This run uses the IHP SG13G2 PDK with a modified .lib file. The gates' delay, capacitance and power values were changed, so the results differ from those of the original IHP SG13G2. The other PDK files (.lef, .gds, wire RC) are unchanged.

`src/rtl/vga_timing_gen.sv`:
```
// Raster timing for the VGA output path: pixel-rate divider, h/v counters,
// and registered sync/active/coordinate/strobe decode aligned to the counts.
module vga_timing_gen #(
    parameter int   CLK_DIV     = 4,
    parameter int   H_TOTAL     = 800,
    parameter int   H_SYNC      = 96,
    parameter int   H_ACT_START = 144,
    parameter int   H_ACT_END   = 784,
    parameter int   V_TOTAL     = 525,
    parameter int   V_SYNC      = 2,
    parameter int   V_ACT_START = 35,
    parameter int   V_ACT_END   = 515,
    parameter logic SYNC_POL    = 1'b1
) (
    input  logic        clk,
    input  logic        rst_n,
    input  logic        en,
    output logic        pix_tick,
    output logic [15:0] h_count,
    output logic [15:0] v_count,
    output logic        hsync,
    output logic        vsync,
    output logic        active,
    output logic [9:0]  x,
    output logic [9:0]  y,
    output logic        line_start,
    output logic        frame_start
);
    localparam int DW = (CLK_DIV > 1) ? $clog2(CLK_DIV) : 1;

    localparam logic [DW-1:0] DIV_LAST = DW'(CLK_DIV - 1);
    localparam logic [15:0]   H_LAST   = 16'(H_TOTAL - 1);
    localparam logic [15:0]   V_LAST   = 16'(V_TOTAL - 1);
    localparam logic [15:0]   HS_END   = 16'(H_SYNC);
    localparam logic [15:0]   VS_END   = 16'(V_SYNC);
    localparam logic [15:0]   HA_BEG   = 16'(H_ACT_START);
    localparam logic [15:0]   HA_END   = 16'(H_ACT_END);
    localparam logic [15:0]   VA_BEG   = 16'(V_ACT_START);
    localparam logic [15:0]   VA_END   = 16'(V_ACT_END);

    logic [DW-1:0] div_cnt;
    logic          div_last;
    logic          pix_q, ls_q, fs_q;
    logic          h_wrap, v_wrap, act_nxt;
    logic [15:0]   h_nxt, v_nxt;

    always_comb begin
        div_last = (div_cnt == DIV_LAST);
        h_wrap   = (h_count == H_LAST);
        v_wrap   = (v_count == V_LAST);
        h_nxt    = h_wrap ? 16'd0 : h_count + 16'd1;
        v_nxt    = h_wrap ? (v_wrap ? 16'd0 : v_count + 16'd1) : v_count;
        act_nxt  = (h_nxt >= HA_BEG) && (h_nxt < HA_END) &&
                   (v_nxt >= VA_BEG) && (v_nxt < VA_END);
    end

    // pix_q is held while en is low so a tick pending at the freeze is
    // consumed on resume; the outputs are gated so nothing pulses meanwhile.
    always_ff @(posedge clk or negedge rst_n) begin
        if (!rst_n) begin
            div_cnt <= '0;
            pix_q   <= 1'b0;
            ls_q    <= 1'b0;
            fs_q    <= 1'b0;
            h_count <= '0;
            v_count <= '0;
            hsync   <= SYNC_POL;
            vsync   <= SYNC_POL;
            active  <= 1'b0;
            x       <= '0;
            y       <= '0;
        end else if (en) begin
            div_cnt <= div_last ? '0 : div_cnt + 1'b1;
            pix_q   <= div_last;
            ls_q    <= 1'b0;
            fs_q    <= 1'b0;
            if (pix_q) begin
                h_count <= h_nxt;
                v_count <= v_nxt;
                hsync   <= (h_nxt < HS_END) ? SYNC_POL : ~SYNC_POL;
                vsync   <= (v_nxt < VS_END) ? SYNC_POL : ~SYNC_POL;
                active  <= act_nxt;
                x       <= act_nxt ? 10'(h_nxt - HA_BEG) : 10'd0;
                y       <= act_nxt ? 10'(v_nxt - VA_BEG) : 10'd0;
                ls_q    <= h_wrap;
                fs_q    <= h_wrap && v_wrap;
            end
        end else begin
            ls_q <= 1'b0;
            fs_q <= 1'b0;
        end
    end

    assign pix_tick    = pix_q & en;
    assign line_start  = ls_q & en;
    assign frame_start = fs_q & en;
endmodule

```
`config.mk`:
```
export PLATFORM = ihp-sg13g2
export DESIGN_NAME = vga_timing_gen
export DESIGN_NICKNAME = d
export VERILOG_FILES = /design/src/rtl/vga_timing_gen.sv
export SDC_FILE = /design/constraint.sdc
export NUM_CORES = 1
export LEC_CHECK = 0
export ABC_AREA = 1
export BUFFER_PORTS_ARGS = -buffer_cell sg13g2_buf_4
export CAP_MARGIN = 20
export CORE_AREA = 20 20 131 134
export CTS_CLUSTER_DIAMETER = 80
export DETAILED_ROUTE_END_ITERATION = 8
export DIE_AREA = 0 0 151 154
export LIB_FILES = /design/modified/sg13g2_stdcell_typ_1p20V_25C.lib
export PLACE_DENSITY_LB_ADDON = 0.1
export SYNTH_ARGS = -nofsm -noshare
export SYNTH_HDL_FRONTEND = slang
export SYNTH_SLANG_ARGS = --single-unit
```
`constraint.sdc`:
```
create_clock -name clk -period 2.1 [get_ports clk]
set_input_delay 0.63 -clock clk [delete_from_list [all_inputs] [get_ports clk]]
set_output_delay 0.63 -clock clk [all_outputs]
set_load 0.01 [all_outputs]
```
`ihp-sg13g2_excerpts/config.mk`:
```
# From ihp-sg13g2/config.mk (excerpt)
# The design's config.mk overrides what is set with ?=.
export DONT_USE_CELLS += \
sg13g2_lgcp_1 \
sg13g2_sighold \
sg13g2_slgcp_1 \
sg13g2_dfrbp_2
export IO_PLACER_V ?= Metal2
export IO_PLACER_H ?= Metal3
export CORE_MARGIN ?= 17.5
export PLACE_DENSITY ?= 0.65
export MIN_ROUTING_LAYER    ?= Metal2
export MAX_ROUTING_LAYER    ?= Metal5
```
`ihp-sg13g2_excerpts/tech.lef`:
```
# From ihp-sg13g2/lef/sg13g2_tech.lef (excerpt)
LAYER Metal1
  TYPE ROUTING ;
  DIRECTION HORIZONTAL ;
  PITCH 0.42 ;
  WIDTH 0.16 ;
END Metal1
LAYER Metal2
  TYPE ROUTING ;
  DIRECTION VERTICAL ;
  PITCH 0.48 ;
  WIDTH 0.20 ;
END Metal2
LAYER Metal3
  TYPE ROUTING ;
  DIRECTION HORIZONTAL ;
  PITCH 0.42 ;
  WIDTH 0.20 ;
END Metal3
LAYER Metal4
  TYPE ROUTING ;
  DIRECTION VERTICAL ;
  PITCH 0.48 ;
  WIDTH 0.20 ;
END Metal4
LAYER Metal5
  TYPE ROUTING ;
  DIRECTION HORIZONTAL ;
  PITCH 0.42 ;
  WIDTH 0.20 ;
END Metal5
# From ihp-sg13g2/lef/sg13g2_stdcell.lef (excerpt)
SITE CoreSite
  CLASS CORE ;
  SIZE 0.48 BY 3.78 ;
END CoreSite
```
`ihp-sg13g2_excerpts/setRC.tcl`:
```
# From ihp-sg13g2/setRC.tcl (excerpt)
# kohm/um and pF/um, for estimates until the routed wires are extracted.
set_layer_rc -layer Metal2 -resistance 2.53519E-03 -capacitance 1.69121E-04
set_layer_rc -layer Metal3 -resistance 1.54329E-03 -capacitance 1.82832E-04
set_layer_rc -layer Metal4 -resistance 6.31424E-04 -capacitance 1.66454E-04
set_layer_rc -layer Metal5 -resistance 6.84051E-04 -capacitance 8.57431E-05
set_wire_rc -signal -resistance 2.07259E-03 -capacitance 1.73072E-04
set_wire_rc -clock -resistance 2.48603E-03 -capacitance 1.44812E-04
```
`ihp-sg13g2_excerpts/modified/cells.lib`:
```
/* Modified .lib (not the original IHP SG13G2 values) */
/* An excerpt, not the whole library; the values are the modified ones that the flow read. Cells:
   for some kinds of gate, the type with the most total area after synthesis of the first run. It
   also covers part of the worst setup path after synthesis of the first run. Some of that path's
   arcs have their delay table, with only the index points near the path's slews and loads. The
   other tables are samples, cut to their first index points. Everything else is left out. */
/* /design/modified/sg13g2_stdcell_typ_1p20V_25C.lib (modified) */
library (sg13g2_stdcell_typ_1p20V_25C) {
  delay_model : table_lookup;
  capacitive_load_unit (1,pf);
  leakage_power_unit : "1pW";
  time_unit : "1ns";
  voltage_unit : "1V";
  nom_voltage : 1.2;
  power_lut_template (POWER_7x7ds1) {
    variable_1 : input_transition_time;
    variable_2 : total_output_net_capacitance;
  }
  lu_table_template (TIMING_DELAY_7x7ds1) {
    variable_1 : input_net_transition;
    variable_2 : total_output_net_capacitance;
  }
  power_lut_template (passive_POWER_7x1ds1) {
    variable_1 : input_transition_time;
  }
  cell (sg13g2_a21oi_1) {
    area : 9.072;
    cell_leakage_power : 96.1607;
    pin (Y) {
      direction : "output";
      function : "!((A1*A2)+B1)";
      timing () {
        related_pin : "A1";
        timing_sense : negative_unate;
        timing_type : combinational;
        cell_rise (TIMING_DELAY_7x7ds1) {
          index_1 ("0.0186, 0.0966, 0.174");
          index_2 ("0.001, 0.0234, 0.039");
          values ( \
            "0.0394046, 0.150111, 0.225738", \
            "0.0610242, 0.177376, 0.25336", \
            "0.0728587, 0.2003, 0.27725" \
          );
        }
      }
    }
    pin (A1) {
      direction : "input";
      capacitance : 0.00328517;
      rise_capacitance : 0.00325465;
      fall_capacitance : 0.00331569;
    }
    pin (A2) {
      direction : "input";
      capacitance : 0.00332394;
      rise_capacitance : 0.00337444;
      fall_capacitance : 0.00327344;
    }
    pin (B1) {
      direction : "input";
      capacitance : 0.00313734;
      rise_capacitance : 0.00321419;
      fall_capacitance : 0.00306049;
    }
  }
  cell (sg13g2_and2_1) {
    area : 9.072;
    cell_leakage_power : 77.0616;
    pin (X) {
      direction : "output";
      function : "(A*B)";
      timing () {
        related_pin : "A";
        timing_sense : positive_unate;
        timing_type : combinational;
        cell_rise (TIMING_DELAY_7x7ds1) {
          index_1 ("0.0186, 0.0966");
          index_2 ("0.001, 0.0234, 0.039");
          values ( \
            "0.052375, 0.106715, 0.14124", \
            "0.0778049, 0.132914, 0.167379" \
          );
        }
      }
    }
    pin (A) {
      direction : "input";
      capacitance : 0.00289852;
      rise_capacitance : 0.00290058;
      fall_capacitance : 0.00289644;
    }
    pin (B) {
      direction : "input";
      capacitance : 0.00289118;
      rise_capacitance : 0.00295203;
      fall_capacitance : 0.00283032;
    }
  }
  cell (sg13g2_buf_1) {
    area : 7.2576;
    cell_leakage_power : 52.9522;
    pin (X) {
      direction : "output";
      function : "A";
    }
    pin (A) {
      direction : "input";
      capacitance : 0.0026029;
      rise_capacitance : 0.00263664;
      fall_capacitance : 0.00256916;
    }
  }
  cell (sg13g2_buf_8) {
    area : 23.5872;
    pin (X) {
      direction : "output";
      function : "A";
      timing () {
        related_pin : "A";
        timing_sense : positive_unate;
        timing_type : combinational;
        cell_rise (TIMING_DELAY_7x7ds1) {
          index_1 ("0.0966, 0.174");
          index_2 ("0.001, 0.1872, 0.312");
          values ( \
            "0.132087, 0.23645, 0.298092", \
            "0.166769, 0.273901, 0.335411" \
          );
        }
      }
    }
    pin (A) {
      direction : "input";
      capacitance : 0.00985065;
      rise_capacitance : 0.0100152;
      fall_capacitance : 0.00968613;
    }
  }
  cell (sg13g2_dfrbpq_1) {
    area : 48.9888;
    cell_leakage_power : 290.994;
    pin (Q) {
      direction : "output";
      function : "IQ";
      timing () {
        related_pin : "CLK";
        timing_sense : non_unate;
        timing_type : rising_edge;
        cell_rise (TIMING_DELAY_7x7ds1) {
          index_1 ("0.0186, 0.0966");
          index_2 ("0.0234, 0.039");
          values ( \
            "0.214909, 0.256926", \
            "0.251911, 0.29404" \
          );
        }
      }
    }
    pin (CLK) {
      direction : "input";
      capacitance : 0.00368367;
      rise_capacitance : 0.00394924;
      fall_capacitance : 0.00337385;
      internal_power () {
        rise_power (passive_POWER_7x1ds1) {
          index_1 ("0.0186, 0.0966, 0.174");
          values ( \
            "0.00894791, 0.00863501, 0.00865639" \
          );
        }
      }
    }
    pin (D) {
      direction : "input";
      capacitance : 0.00188809;
      rise_capacitance : 0.00187467;
      fall_capacitance : 0.00190153;
    }
    pin (RESET_B) {
      direction : "input";
      capacitance : 0.00676526;
      rise_capacitance : 0.00677846;
      fall_capacitance : 0.00675425;
    }
    ff (IQ,IQN) {
      clear : "RESET_B'";
      clocked_on : "CLK";
      next_state : "D";
    }
  }
  cell (sg13g2_inv_1) {
    area : 5.4432;
    cell_leakage_power : 45.3623;
    pin (Y) {
      direction : "output";
      function : "!(A)";
    }
    pin (A) {
      direction : "input";
      capacitance : 0.00283878;
      rise_capacitance : 0.00289001;
      fall_capacitance : 0.00278755;
    }
  }
  cell (sg13g2_inv_2) {
    area : 7.2576;
    pin (Y) {
      direction : "output";
      function : "!(A)";
      timing () {
        related_pin : "A";
        timing_sense : negative_unate;
        timing_type : combinational;
        cell_fall (TIMING_DELAY_7x7ds1) {
          index_1 ("0.0186, 0.0966, 0.174");
          index_2 ("0.001, 0.0468");
          values ( \
            "0.0173028, 0.0716669", \
            "0.0342181, 0.117249", \
            "0.0429622, 0.15119" \
          );
        }
      }
    }
    pin (A) {
      direction : "input";
      capacitance : 0.00561813;
      rise_capacitance : 0.00571864;
      fall_capacitance : 0.00551762;
    }
  }
  cell (sg13g2_nand2_1) {
    area : 7.2576;
    cell_leakage_power : 47.9349;
    pin (Y) {
      direction : "output";
      function : "!(A*B)";
      internal_power () {
        related_pin : "B";
        rise_power (POWER_7x7ds1) {
          index_1 ("0.0186, 0.0966, 0.174");
          index_2 ("0.001, 0.0234");
          values ( \
            "0.00140025, 0.00150616", \
            "0.00129074, 0.00140844", \
            "0.00137425, 0.00136417" \
          );
        }
      }
    }
    pin (A) {
      direction : "input";
      capacitance : 0.00291479;
      rise_capacitance : 0.00295692;
      fall_capacitance : 0.00287266;
    }
    pin (B) {
      direction : "input";
      capacitance : 0.0030079;
      rise_capacitance : 0.00312699;
      fall_capacitance : 0.0028888;
    }
  }
  cell (sg13g2_nand2_2) {
    area : 10.8864;
    pin (Y) {
      direction : "output";
      function : "!(A*B)";
      timing () {
        related_pin : "B";
        timing_sense : negative_unate;
        timing_type : combinational;
        cell_fall (TIMING_DELAY_7x7ds1) {
          index_1 ("0.0186, 0.0966, 0.174");
          index_2 ("0.001, 0.0468");
          values ( \
            "0.0335398, 0.133185", \
            "0.0573555, 0.170153", \
            "0.0707263, 0.201703" \
          );
        }
      }
    }
    pin (A) {
      direction : "input";
      capacitance : 0.00564754;
      rise_capacitance : 0.00574106;
      fall_capacitance : 0.00555402;
    }
    pin (B) {
      direction : "input";
      capacitance : 0.00577026;
      rise_capacitance : 0.00601183;
      fall_capacitance : 0.00552869;
    }
  }
  cell (sg13g2_nand3_1) {
    area : 9.072;
    pin (Y) {
      direction : "output";
      function : "!(A*B*C)";
      timing () {
        related_pin : "B";
        timing_sense : negative_unate;
        timing_type : combinational;
        cell_fall (TIMING_DELAY_7x7ds1) {
          index_1 ("0.0186, 0.0966, 0.174");
          index_2 ("0.001, 0.0234");
          values ( \
            "0.0533148, 0.188643", \
            "0.0793009, 0.223065", \
            "0.0964369, 0.254611" \
          );
        }
      }
    }
    pin (A) {
      direction : "input";
      capacitance : 0.00290857;
      rise_capacitance : 0.0029449;
      fall_capacitance : 0.00287224;
    }
    pin (B) {
      direction : "input";
      capacitance : 0.00303958;
      rise_capacitance : 0.00314606;
      fall_capacitance : 0.00293311;
    }
    pin (C) {
      direction : "input";
      capacitance : 0.00300896;
      rise_capacitance : 0.00313125;
      fall_capacitance : 0.00288667;
    }
  }
  cell (sg13g2_nand4_1) {
    area : 10.8864;
    pin (Y) {
      direction : "output";
      function : "!(A*B*C*D)";
      timing () {
        related_pin : "B";
        timing_sense : negative_unate;
        timing_type : combinational;
        cell_fall (TIMING_DELAY_7x7ds1) {
          index_1 ("0.0186, 0.0966");
          index_2 ("0.001, 0.0234");
          values ( \
            "0.0712232, 0.249198", \
            "0.0971045, 0.281225" \
          );
        }
      }
    }
    pin (A) {
      direction : "input";
      capacitance : 0.00289974;
      rise_capacitance : 0.00293149;
      fall_capacitance : 0.00286798;
    }
    pin (B) {
      direction : "input";
      capacitance : 0.00304044;
      rise_capacitance : 0.00313805;
      fall_capacitance : 0.00294283;
    }
    pin (C) {
      direction : "input";
      capacitance : 0.00305936;
      rise_capacitance : 0.0031698;
      fall_capacitance : 0.00294892;
    }
    pin (D) {
      direction : "input";
      capacitance : 0.00302933;
      rise_capacitance : 0.00315248;
      fall_capacitance : 0.00290619;
    }
  }
  cell (sg13g2_nor2_1) {
    area : 7.2576;
    cell_leakage_power : 48.0956;
    pin (Y) {
      direction : "output";
      function : "!(A+B)";
      internal_power () {
        related_pin : "B";
        rise_power (POWER_7x7ds1) {
          index_1 ("0.0186, 0.0966");
          index_2 ("0.001, 0.0234, 0.039");
          values ( \
            "0.00150292, 0.00178403, 0.00178571", \
            "0.00144679, 0.0016136, 0.0016375" \
          );
        }
      }
    }
    pin (A) {
      direction : "input";
      capacitance : 0.00276702;
      rise_capacitance : 0.00274108;
      fall_capacitance : 0.00279295;
    }
    pin (B) {
      direction : "input";
      capacitance : 0.00265634;
      rise_capacitance : 0.00272342;
      fall_capacitance : 0.00258926;
    }
  }
  cell (sg13g2_nor2b_2) {
    area : 12.7008;
    pin (Y) {
      direction : "output";
      function : "!(A+!B_N)";
      timing () {
        related_pin : "A";
        timing_sense : negative_unate;
        timing_type : combinational;
        cell_rise (TIMING_DELAY_7x7ds1) {
          index_1 ("0.0186, 0.0966");
          index_2 ("0.001, 0.0468");
          values ( \
            "0.0353302, 0.191956", \
            "0.0590011, 0.232579" \
          );
        }
      }
    }
    pin (A) {
      direction : "input";
      capacitance : 0.0051612;
      rise_capacitance : 0.00530346;
      fall_capacitance : 0.00501895;
    }
    pin (B_N) {
      direction : "input";
      capacitance : 0.00243923;
      rise_capacitance : 0.00247977;
      fall_capacitance : 0.00239869;
    }
  }
  cell (sg13g2_o21ai_1) {
    area : 9.072;
    cell_leakage_power : 58.2544;
    pin (Y) {
      direction : "output";
      function : "!((A1+A2)*B1)";
      timing () {
        related_pin : "A1";
        timing_sense : negative_unate;
        timing_type : combinational;
        cell_rise (TIMING_DELAY_7x7ds1) {
          index_1 ("0.0186, 0.0966");
          index_2 ("0.001, 0.0234, 0.039");
          values ( \
            "0.0955833, 0.319787, 0.473307", \
            "0.136348, 0.366126, 0.520051" \
          );
        }
      }
    }
    pin (A1) {
      direction : "input";
      capacitance : 0.0034727;
      rise_capacitance : 0.00356811;
      fall_capacitance : 0.00337729;
    }
    pin (A2) {
      direction : "input";
      capacitance : 0.00344082;
      rise_capacitance : 0.00363337;
      fall_capacitance : 0.00324827;
    }
    pin (B1) {
      direction : "input";
      capacitance : 0.00330592;
      rise_capacitance : 0.00339861;
      fall_capacitance : 0.00321323;
    }
  }
  cell (sg13g2_tielo) {
    area : 7.2576;
    cell_leakage_power : 35.2873;
    pin (L_LO) {
      direction : "output";
      function : "0";
    }
  }
  cell (sg13g2_xnor2_1) {
    area : 14.5152;
    cell_leakage_power : 83.7498;
    pin (Y) {
      direction : "output";
      function : "!(A^B)";
      timing () {
        related_pin : "A";
        timing_sense : non_unate;
        timing_type : combinational;
        cell_rise (TIMING_DELAY_7x7ds1) {
          index_1 ("0.0186, 0.0966, 0.174");
          index_2 ("0.001, 0.0234, 0.039");
          values ( \
            "0.070171, 0.240475, 0.356488", \
            "0.1057, 0.281972, 0.398454", \
            "0.127771, 0.317813, 0.435301" \
          );
        }
      }
    }
    pin (A) {
      direction : "input";
      capacitance : 0.00612775;
      rise_capacitance : 0.00616393;
      fall_capacitance : 0.00609157;
    }
    pin (B) {
      direction : "input";
      capacitance : 0.00554626;
      rise_capacitance : 0.00556947;
      fall_capacitance : 0.00552304;
    }
  }
}
```
# results with the modified .lib
== Word level (Yosys, flattened, before mapping) ==
Index checks and enable logic that the tools add are counted.

* Output and inout port bits: 58
* Input bits: 3
* Logic and storage cells: 45
* Register bits: 60

* Reduce and logical (&&, ||, !) cells: 5
* Magnitude comparators: 6
* Bitwise gates (word level): 3
* $add $sub $neg: 5
* Multiplexer cells: 12
* Eq/ne operators: 3

{| class="wikitable"
|+ Operators by type and width
! kind !! number
|-
| $mux W16 || 3
|-
| $add A16 B1 Y16 const B || 2
|-
| $eq A16 B10 Y1 const B || 2
|-
| $lt A16 B10 Y1 const B || 2
|-
| $mux W10 || 2
|-
| $ge A16 B6 Y1 const B || 1
|-
| $ge A16 B8 Y1 const B || 1
|-
| $lt A16 B2 Y1 const B || 1
|-
| $lt A16 B7 Y1 const B || 1
|-
| $sub A10 B6 Y10 const B || 1
|-
| $sub A10 B8 Y10 const B || 1
|-
| $mux W1 || 6
|-
| $logic_and A1 B1 Y1 || 4
|-
| $and A1 B1 Y1 || 3
|-
| $add A2 B1 Y2 const B || 1
|-
| $eq A2 B2 Y1 const B || 1
|-
| $mux W2 || 1
|-
| $reduce_and A2 Y1 || 1
|}

== Depth between registers and ports, before layout ==
Gate-level depths: netlist of the first run.

* Word-level depth: 7
* Depth in mapped cells: 23

== Least setup slack after synthesis of the first run ==
No wires, ideal clock.

* Kind: reg-to-reg
* From: register h_count[0]
* To: register x[9]
* Cell stages (with the launch flop): 22
* Path buffers: 1
* Period minus slack after synthesis: 2.257 ns
* Arrival time: 2.141 ns
* Path slack: -0.157 ns
* Cell sequence: dfrbpq_1 -> nand2_2 -> nor2b_2 -> nand3_1 -> nor2_2 -> nand2_2 -> nor2_2 -> inv_2 -> nor2_2 -> nand2_2 -> inv_2 -> nand3_1 -> nor2_2 -> nand2_2 -> nand2_1 -> nand2_2 -> nor2_2 -> nand3_1 -> nor2_2 -> buf_8 -> nand4_1 -> nand2_1

* Word-level cells in the longest chain between the ends: 7
* Elaborated cells between the ends (all ways): 13
* Classes of those cells: 2 x add/sub; 4 x order compare; 1 x eq/ne; 3 x mux; 3 x reduce/logical

{| class="wikitable"
|+ Ends and longest elaborated chain
! what !! line !! RTL
|-
| start: declaration || 19 || <nowiki>output logic [15:0] h_count,</nowiki>
|-
| start signal: assignment || 78 || <nowiki>h_count <= h_nxt;</nowiki>
|-
| $add A16 B1 Y16 / $eq A16 B10 Y1 (equally long branches) || 51, 49 ||
|-
| $mux W16 || 51 || <nowiki>h_nxt = h_wrap ? 16'd0 : h_count + 16'd1;</nowiki>
|-
| $ge A16 B8 Y1 / $lt A16 B10 Y1 (equally long branches) || 53 || <nowiki>act_nxt = (h_nxt >= HA_BEG) && (h_nxt < HA_END) &&</nowiki>
|-
| $logic_and A1 B1 Y1 (2 in a row) || 53 ||
|-
| $logic_and A1 B1 Y1 || 54 || <nowiki>(v_nxt >= VA_BEG) && (v_nxt < VA_END);</nowiki>
|-
| $mux W10 * || 83 || <nowiki>x <= act_nxt ? 10'(h_nxt - HA_BEG) : 10'd0;</nowiki>
|-
| end signal: assignment || 83 ||
|-
| end: declaration || 24 || <nowiki>output logic [9:0] x,</nowiki>
|}

Mark *: on every way between the ends. The rest lies on a longest branch, timed or not.
A chain may end at the register's enable or synchronous reset.

== Worst setup path in the final report of the first run ==
* From: register h_count[0]
* To: register y[7]

* Word-level cells in the longest chain between the ends: 7
* Elaborated cells between the ends (all ways): 13
* Classes of those cells: 2 x add/sub; 4 x order compare; 1 x eq/ne; 3 x mux; 3 x reduce/logical

{| class="wikitable"
|+ Ends and longest elaborated chain
! what !! line !! RTL
|-
| $add A16 B1 Y16 / $eq A16 B10 Y1 (equally long branches) || 51, 49 ||
|-
| $mux W16 || 51 ||
|-
| $ge A16 B8 Y1 / $lt A16 B10 Y1 (equally long branches) || 53 ||
|-
| $logic_and A1 B1 Y1 (2 in a row) || 53 ||
|-
| $logic_and A1 B1 Y1 || 54 ||
|-
| $mux W10 * || 84 || <nowiki>y <= act_nxt ? 10'(v_nxt - VA_BEG) : 10'd0;</nowiki>
|-
| end signal: assignment || 84 ||
|-
| end: declaration || 25 || <nowiki>output logic [9:0] y,</nowiki>
|}

Marked as above.

== Cells and area after synthesis of the first run, for the excerpt's cell types ==
{| class="wikitable"
|+ Instances and area
! library cell !! number !! total area (µm²)
|-
| dfrbpq_1 || 59 || 2890.3
|-
| nand2_1 || 108 || 783.8
|-
| nor2_1 || 54 || 391.9
|-
| a21oi_1 || 42 || 381.0
|-
| nand4_1 || 30 || 326.6
|-
| inv_1 || 44 || 239.5
|-
| nand3_1 || 17 || 154.2
|-
| xnor2_1 || 8 || 116.1
|-
| and2_1 || 10 || 90.7
|-
| buf_1 || 11 || 79.8
|-
| nand2_2 || 6 || 65.3
|-
| o21ai_1 || 6 || 54.4
|-
| buf_8 || 1 || 23.6
|-
| inv_2 || 2 || 14.5
|-
| nor2b_2 || 1 || 12.7
|-
| tielo || 1 || 7.3
|-
| types not in the excerpt (14) || 47 || 511.6
|-
| total || 447 || 6143.5
|}

== Slew, load and delay along the worst setup path after synthesis of the first run ==
No wires, ideal clock.

* Kind: reg-to-reg
* Clock arrival at the launching flip-flop: 0.0000 ns

{| class="wikitable"
|+ Arcs
! library cell !! arc !! transitions !! input transition (ns) !! fanout !! load capacitance (pF) !! cell delay (ns)
|-
| dfrbpq_1 || CLK->Q || rise->rise || 0.0000 || 5 || 0.0278 || 0.2180
|-
| nand2_2 || B->Y || rise->fall || 0.1172 || 2 || 0.0078 || 0.0784
|-
| nor2b_2 || A->Y || fall->rise || 0.0486 || 5 || 0.0155 || 0.0962
|-
| nand3_1 || A->Y || rise->fall || 0.0982 || 6 || 0.0189 || 0.1883
|-
| nor2_2 || B->Y || fall->rise || 0.1809 || 3 || 0.0140 || 0.1395
|-
| nand2_2 || A->Y || rise->fall || 0.1167 || 2 || 0.0078 || 0.0708
|-
| nor2_2 || B->Y || fall->rise || 0.0524 || 3 || 0.0123 || 0.0890
|-
| inv_2 || A->Y || rise->fall || 0.0841 || 2 || 0.0079 || 0.0433
|-
| nor2_2 || B->Y || fall->rise || 0.0294 || 3 || 0.0112 || 0.0757
|-
| nand2_2 || A->Y || rise->fall || 0.0780 || 2 || 0.0084 || 0.0625
|-
| inv_2 || A->Y || fall->rise || 0.0476 || 4 || 0.0116 || 0.0413
|-
| nand3_1 || A->Y || rise->fall || 0.0359 || 3 || 0.0107 || 0.1099
|-
| nor2_2 || B->Y || fall->rise || 0.1179 || 3 || 0.0116 || 0.1097
|-
| nand2_2 || A->Y || rise->fall || 0.0929 || 2 || 0.0058 || 0.0602
|-
| nand2_1 || A->Y || fall->rise || 0.0432 || 1 || 0.0057 || 0.0444
|-
| nand2_2 || A->Y || rise->fall || 0.0463 || 2 || 0.0079 || 0.0515
|-
| nor2_2 || A->Y || fall->rise || 0.0408 || 3 || 0.0095 || 0.0828
|-
| nand3_1 || B->Y || rise->fall || 0.0680 || 1 || 0.0053 || 0.0969
|-
| nor2_2 || A->Y || fall->rise || 0.0731 || 7 || 0.0287 || 0.1646
|-
| buf_8 || A->X || rise->rise || 0.1566 || 10 || 0.0314 || 0.1764
|-
| nand4_1 || B->Y || rise->fall || 0.0497 || 1 || 0.0029 || 0.0966
|-
| nand2_1 || A->Y || fall->rise || 0.0885 || 1 || 0.0019 || 0.0448
|}

* Arrival time: 2.1405 ns
* Required time: 1.9837 ns
* Path slack: -0.1568 ns

# results with the modified .lib
==> qor.csv, run 1 <==
stage,metric,value,unit
synth,top post-synthesis cells by area,"dfrbpq_1 (47%), nand2_1 (13%), nor2_1 (6.4%)",
global_routing,antenna violations before repair,0,
drt,# DRC,0,
clock_tree,clk sink count,59,
floorplanning,Tapcells,0,
clock_tree,Bufs on Longest Clock Path,2,
synth,Yosys Warn Count,1,
drt,DR iter-0 viols,216,
final_layout,layout overhead on the synthesized area,44.4,%
synth,Mapped Nets,450,
synth,Syn Std Cell Area,0.00614,mm²
critical_path,crit path DAT,3.00,ns
floorplanning,Die Area,0.0233,mm²
critical_path,worst reg2reg endpoint,y[7]$_DFFE_PN0P_,
critical_path,Worst EP required,2.50,ns
drt,Vias,3745,
clock_tree,CTS H-Tree Depth,4,
critical_path,worst r2r src,h_count[0]$_DFFE_PN0P_,
synth,Mean Syn Cell Area,13.7,µm²
critical_path,Startpoint Class,register,
pwr,maximum VDD drop,5.03,mV
final_layout,share of layout cells above drive strength 1,0.195,
final_layout,Filler cells,576,
outcome,failing checks,"max-fanout violations, negative setup slack",
placed_design,# port buffers,59,
final_layout,fin nets,687,
run,max_cap viols,0,
critical_path,crit path to,y[7]$_DFFE_PN0P_,
pwr,Pwr Total,3.68,mW
min_path,critical hold path startpoint,div_cnt[1]$_DFFE_PN0P_,
pwr,leakage,152,nW
floorplanning,DIE WIDTH,151,µm
timing,Fin Hold WS,0.286,ns
floorplanning,core region area,0.0121,mm²
drt,routed wire length,14.7,mm
timing,RSZ-0062 raised after global routing,true,
global_routing,number of global-route vias before repair,3784,
floorplanning,Top Ports,61,
final_layout,post-route cell area,0.00887,mm²
clock_tree,# hold bufs at CTS,0,
synth,share of the synthesized area in the top cell type,0.470,
global_routing,final global-route overflow total,0,
synth,Post-synth top flop,dfrbpq_1,
clock_tree,"Reg clk slew, reported paths",0.05,ns
synth,Seq cells post-synth,59,
placed_design,DP Area,0.00808,mm²
clock_tree,clk root buf,buf_4,
synth,cell accounting for the most synthesized area,dfrbpq_1,
timing,fin crit share,1.24,
critical_path,Worst Setup SP,h_count[0]$_DFFE_PN0P_,
timing,Worst Tran Pin Value,0.422,ns
drt,DR WL/cell,21.1,µm
final_layout,diode count,0,
global_routing,largest net degree at the start of global routing,17,
timing,Worst Slack Setup Final,-0.508,ns
synth,Synth cell types,30,
critical_path,crit path max fanout,8,
critical_path,Crit. End Element,register,
timing,"Hold Vio Cnt, Final",0,
drt,drt first pass iters,4,
clock_tree,CTS tree,done,
drt,vias per cell,5.37,
critical_path,worst r2r path cells,22,
timing,fmax,0.383,GHz
synth,register area share after synthesis,0.470,
timing,Max Slew Vio Count,0,
floorplanning,Site Rows,29,
outcome,status,"complete, but fails checks",
placed_design,Detail Placement HPWL,11.6,mm
pwr,Power Dens Cells,415,mW/mm²
timing,max-fanout violation count,1,
floorplanning,die height,154,µm
drt,"antenna viol nets, final",0,
timing,Worst Skew,0.00808,ns
timing,Sum Neg Setup Slack,-9.13,ns
global_routing,GRT Overall Usage,0.0905,
critical_path,critical setup path kind,reg -> reg,
timing,endpoints failing setup,22,
clock_tree,number of CTS-inserted buffers,17,
timing,Slew HR,0.832,
min_path,worst hold path type,reg -> reg,
placed_design,final RePlAce weighted congestion,0.501,
critical_path,Reg2Reg Setup Slack,-0.51,ns
synth,Cells after Synth,447,
global_routing,first-pass GRT wire length,23.7,mm
floorplanning,starting density of the core,0.508,
timing,Final min period,2.61,ns
clock_tree,Clock Latency Late Sink,0.52,ns
## power by group
| part | switching (mW) | total (mW) | internal, mW |
|---|---|---|---|
| logic | 0.795 | 1.24 | 0.444 |
| clock network | 0.416 | 0.894 | 0.479 |
| registers | 0.0911 | 1.55 | 1.46 |
## placed cells by master (no fill, tap or decap), types with 4 or more instances in the layout
cell	n
dfrbpq_1	56
buf_8	21
nand2_2	17
nor3_1	9
xor2_1	4
xnor2_1	8
nand3_1	17
nor2b_1	4
and2_1	9
a21oi_1	40
nor2_2	8
buf_1	168
o21ai_1	6
buf_4	67
nor2_1	54
nand2_1	97
buf_2	8
nand4_1	30
nor3_2	6
a21o_1	4
inv_1	44
## layer usage
layer | global-route usage | vias up | wire length [µm]
Metal1 | - | 2008 | -
Metal2 | 0.224 | 1630 | 7640
Metal3 | 0.143 | 105 | 6310
Metal4 | 0.00292 | 2 | 702
Metal5 | 0 | - | 29
## cell usage after synthesis, types with 2 or more instances
| master | number |
|---|---|
| nor3_1 | 14 |
| nand3_1 | 17 |
| o21ai_1 | 6 |
| nand2b_1 | 3 |
| nor2_1 | 54 |
| inv_2 | 2 |
| nand2_2 | 6 |
| and3_1 | 2 |
| nand4_1 | 30 |
| nor2b_1 | 4 |
| dfrbpq_1 | 59 |
| inv_1 | 44 |
| nor2_2 | 8 |
| nand2_1 | 108 |
| xor2_1 | 4 |
| a22oi_1 | 2 |
| xnor2_1 | 8 |
| a21oi_1 | 42 |
| buf_1 | 11 |
| a21o_1 | 4 |
| and2_1 | 10 |
## final cells by class
| cell class | count | area, µm² | share of cell area |
|---|---|---|---|
| Clock buffer | 32 | 537 | 0.0605 |
| Tie cell | 1 | 7.26 | 0.000818 |
| Sequential cell | 59 | 2900 | 0.326 |
| Multi-Input combinational cell | 327 | 2950 | 0.333 |
| Timing Repair Buffer | 232 | 2220 | 0.250 |
| Inverter | 46 | 258 | 0.0290 |
## how the worst min path moves through the flow
stage                                  end  slack [ns]  cells past startpoint
finish              div_cnt[1]$_DFFE_PN0P_        0.29                      2
global route        div_cnt[0]$_DFFE_PN0P_        0.29                      2
CTS                 div_cnt[1]$_DFFE_PN0P_        0.29                      2
detailed placement  div_cnt[1]$_DFFE_PN0P_        0.27                      2
global placement    div_cnt[1]$_DFFE_PN0P_        0.26                      2
floorplan           div_cnt[1]$_DFFE_PN0P_        0.25                      2
## state kept, by name, summed over array words and instances, names as in the netlist
name     flops
pix_q        1
v_count     16
x           10
hsync        1
h_count     16
y            9
vsync        1
ls_q         1
fs_q         1
active       1
div_cnt      2
## worst max-delay path, stage by stage, from the launching register on
cell      delay [ns]
dfrbpq_2        0.19
nand2_2         0.06
nor2b_2         0.07
nand3_1         0.16
buf_1           0.18
nor2_2          0.10
nand2_2         0.07
nor2_2          0.10
inv_2           0.05
nor2_2          0.09
nand2_2         0.09
inv_4           0.04
nand3_1         0.16
nor2_2          0.14
nand2_2         0.09
nand2_2         0.04
nand2_2         0.05
nor2_2          0.11
nand3_1         0.10
nor2_2          0.17
buf_8           0.18
nand4_1         0.17
nand2_1         0.07
## what timing repair did
item | 4_1_cts | 5_1_grt
setup buffers | 13 | 7
pin swaps | 9 | 21
setup endpoints to repair | 23 | 28
gates resized for setup | 14 | 11
## through the flow
stage               worst slack (ns)   util  instances
floorplan                     -0.123      -        447
global placement              -0.469  0.667        647
detailed placement            -0.449  0.667        648
CTS                           -0.412  0.726        693
global route                  -0.706  0.733        697
finish                        -0.508  0.733        697
## kinds of logic after synthesis
family / after synthesis / share of synthesized area
xor gates and xnor gates: 12 / 0.0284
DFF: 59 / 0.470
and+or+nand+nor: 261 / 0.355
other: 1 / 0.00118
buffers and inverters: 60 / 0.0620
AOI/OAI and AO/OA: 54 / 0.0827
No activity file was read; power rests on OpenSTA's default activity.
==> run 2: changes to the inputs <==
- SKIP_LAST_GASP: unset -> 1
# results with the modified .lib
==> qor.csv, run 2 (same netlist as run 1, synthesis figures left out) <==
stage,metric,value,unit
timing,Final min period,2.61,ns
drt,routed wl Metal4,654,µm
timing,Worst Tran Pin Value,0.423,ns
pwr,net switching power,1.30,mW
placed_design,DP Area,0.00808,mm²
clock_tree,clk root buf,buf_4,
clock_tree,"Reg clk slew, reported paths",0.05,ns
placed_design,final RePlAce weighted congestion,0.501,
timing,Fin Hold WS,0.286,ns
drt,# DRC,0,
pwr,Clock Power Share,0.244,
drt,"antenna viol nets, final",0,
pwr,sequential power share,0.420,
floorplanning,Site Rows,29,
floorplanning,Die Area,0.0233,mm²
pwr,maximum VDD drop,5.03,mV
final_layout,Filler cells,578,
global_routing,GRT Overall Usage,0.0905,
floorplanning,Tapcells,0,
timing,Sum Neg Setup Slack,-9.30,ns
floorplanning,die height,154,µm
placed_design,# port buffers,59,
final_layout,"commonest cells after routing, fill and taps aside","buf_1 (169), nand2_1 (97), buf_4 (67)",
timing,max-fanout violation count,1,
global_routing,number of global-route vias before repair,3785,
placed_design,Detail Placement HPWL,11.6,mm
global_routing,antenna violations before repair,0,
floorplanning,core region area,0.0121,mm²
timing,Slew HR,0.831,
drt,DR WL/cell,21.1,µm
floorplanning,starting density of the core,0.508,
drt,vias per cell,5.40,
run,max_cap viols,0,
final_layout,share of layout cells above drive strength 1,0.192,
critical_path,crit path DAT,3.01,ns
pwr,leakage,151,nW
final_layout,"commonest non-fill, non-tap cell in the layout",buf_1,
drt,routed wire length,14.8,mm
clock_tree,Bufs on Longest Clock Path,2,
clock_tree,CTS H-Tree Depth,4,
clock_tree,CTS tree,done,
global_routing,largest net degree at the start of global routing,17,
clock_tree,# hold bufs at CTS,0,
critical_path,Reg2Reg Setup Slack,-0.51,ns
critical_path,Crit. End Element,register,
drt,Metal2 WL,7.71,mm
drt,Metal3 Wirelength,6.38,mm
pwr,Net Sw Frac,0.354,
timing,fmax,0.383,GHz
final_layout,diode count,0,
drt,drt first pass iters,5,
final_layout,post-route cell area,0.00887,mm²
timing,endpoints failing setup,23,
timing,Worst Slack Setup Final,-0.510,ns
clock_tree,clk sink count,59,
final_layout,Non-Filler Instances,698,
timing,Worst Skew,0.00508,ns
critical_path,Worst EP required,2.50,ns
min_path,worst hold path type,reg -> reg,
placed_design,Placed Cells,648,
final_layout,top flop regs,"h_count: 16 flops, v_count: 16 flops, x: 10 flops",
critical_path,crit path max fanout,8,
outcome,failing checks,"max-fanout violations, negative setup slack",
timing,RSZ-0062 raised after global routing,true,
pwr,combinational share of power,0.336,
critical_path,Startpoint Class,register,
clock_tree,Clock Latency Late Sink,0.52,ns
final_layout,layout overhead on the synthesized area,44.4,%
pwr,Power Dens Cells,415,mW/mm²
drt,DR iter-0 viols,216,
timing,Max Slew Vio Count,0,
global_routing,first-pass GRT wire length,23.7,mm
floorplanning,Top Ports,61,
critical_path,worst r2r src,h_count[0]$_DFFE_PN0P_,
clock_tree,number of CTS-inserted buffers,17,
drt,Vias,3772,
final_layout,Final Util,0.733,
floorplanning,DIE WIDTH,151,µm
timing,"Hold Vio Cnt, Final",0,
min_path,critical hold path startpoint,div_cnt[1]$_DFFE_PN0P_,
outcome,status,"complete, but fails checks",
critical_path,critical setup path kind,reg -> reg,
timing,fin crit share,1.24,
critical_path,Worst Setup SP,h_count[0]$_DFFE_PN0P_,
global_routing,final global-route overflow total,0,
pwr,internal power,2.38,mW
final_layout,fin nets,688,
-- run 2: cell types whose count changed in the layout (fill, tap and decap cells not counted), sizes merged --
cell	before	now
buf	264	265
-- run 2: worst max-delay path: stages, from the launching register on --
cell	delay, ns
dfrbpq_2	0.19
nand2_2	0.06
nor2b_2	0.07
nand3_1	0.16
buf_1	0.18
nor2_2	0.10
nand2_2	0.07
nor2_2	0.10
inv_2	0.05
nor2_2	0.09
nand2_2	0.09
inv_4	0.04
nand3_1	0.16
nor2_2	0.14
nand2_2	0.09
nand2_2	0.04
nand2_2	0.05
nor2_2	0.11
nand3_1	0.10
nor2_2	0.17
buf_8	0.18
nand4_1	0.17
nand2_1	0.07
-- run 2: power by group through the flow --
stage / clock (mW) / sequential, mW / combinational [mW]
2_1_floorplan: 0 / 1.66 / 0.488
3_3_place_gp: 0 / 1.56 / 1.18
3_5_place_dp: 0 / 1.56 / 1.21
4_1_cts: 0.916 / 1.54 / 1.23
5_1_grt: 0.970 / 1.56 / 1.40
6_report: 0.897 / 1.55 / 1.24
-- run 2: area by class of cell --
type	instances	area [µm²]	area share
Inverter	46	258	0.0290
Sequential cell	59	2900	0.326
Tie cell	1	7.26	0.000818
Timing Repair Buffer	233	2230	0.251
Clock buffer	32	537	0.0605
Multi-Input combinational cell	327	2940	0.332
-- run 2: worst paths after layout --
| check | end | cells after the start |
|---|---|---|
| min reg2reg | div_cnt[1]$_DFFE_PN0P_ | 2 |
| max | y[7]$_DFFE_PN0P_ | 22 |
| min in group asynchronous | h_count[3]$_DFFE_PN0P_ | 2 |
| min | div_cnt[1]$_DFFE_PN0P_ | 2 |
| max reg2reg | y[7]$_DFFE_PN0P_ | 22 |
| max in group asynchronous | v_count[8]$_DFFE_PN0P_ | 2 |
-- run 2: timing repair --
action,CTS,global route
pin swaps,5,21
gates resized for setup,14,9
setup buffers,13,8
setup endpoints to repair,23,28
hold endpoints to repair,0,0
-- run 2: per-stage QoR --
step	power, mW	setup WS (ns)
floorplan	2.15	-0.123
global placement	2.74	-0.469
detailed placement	2.77	-0.449
finish	3.68	-0.510
CTS	3.69	-0.418
global route	3.93	-0.706
-- run 2: per-layer routing --
| metal | vias to the layer above | global-route usage | part of all wire |
|---|---|---|---|
| Metal3 | 114 | 0.143 | 0.43 |
| Metal2 | 1643 | 0.224 | 0.52 |
| Metal1 | 2011 | - | - |
| Metal4 | 4 | 0.00292 | 0.044 |
| Metal5 | - | 0 | 0.00041 |
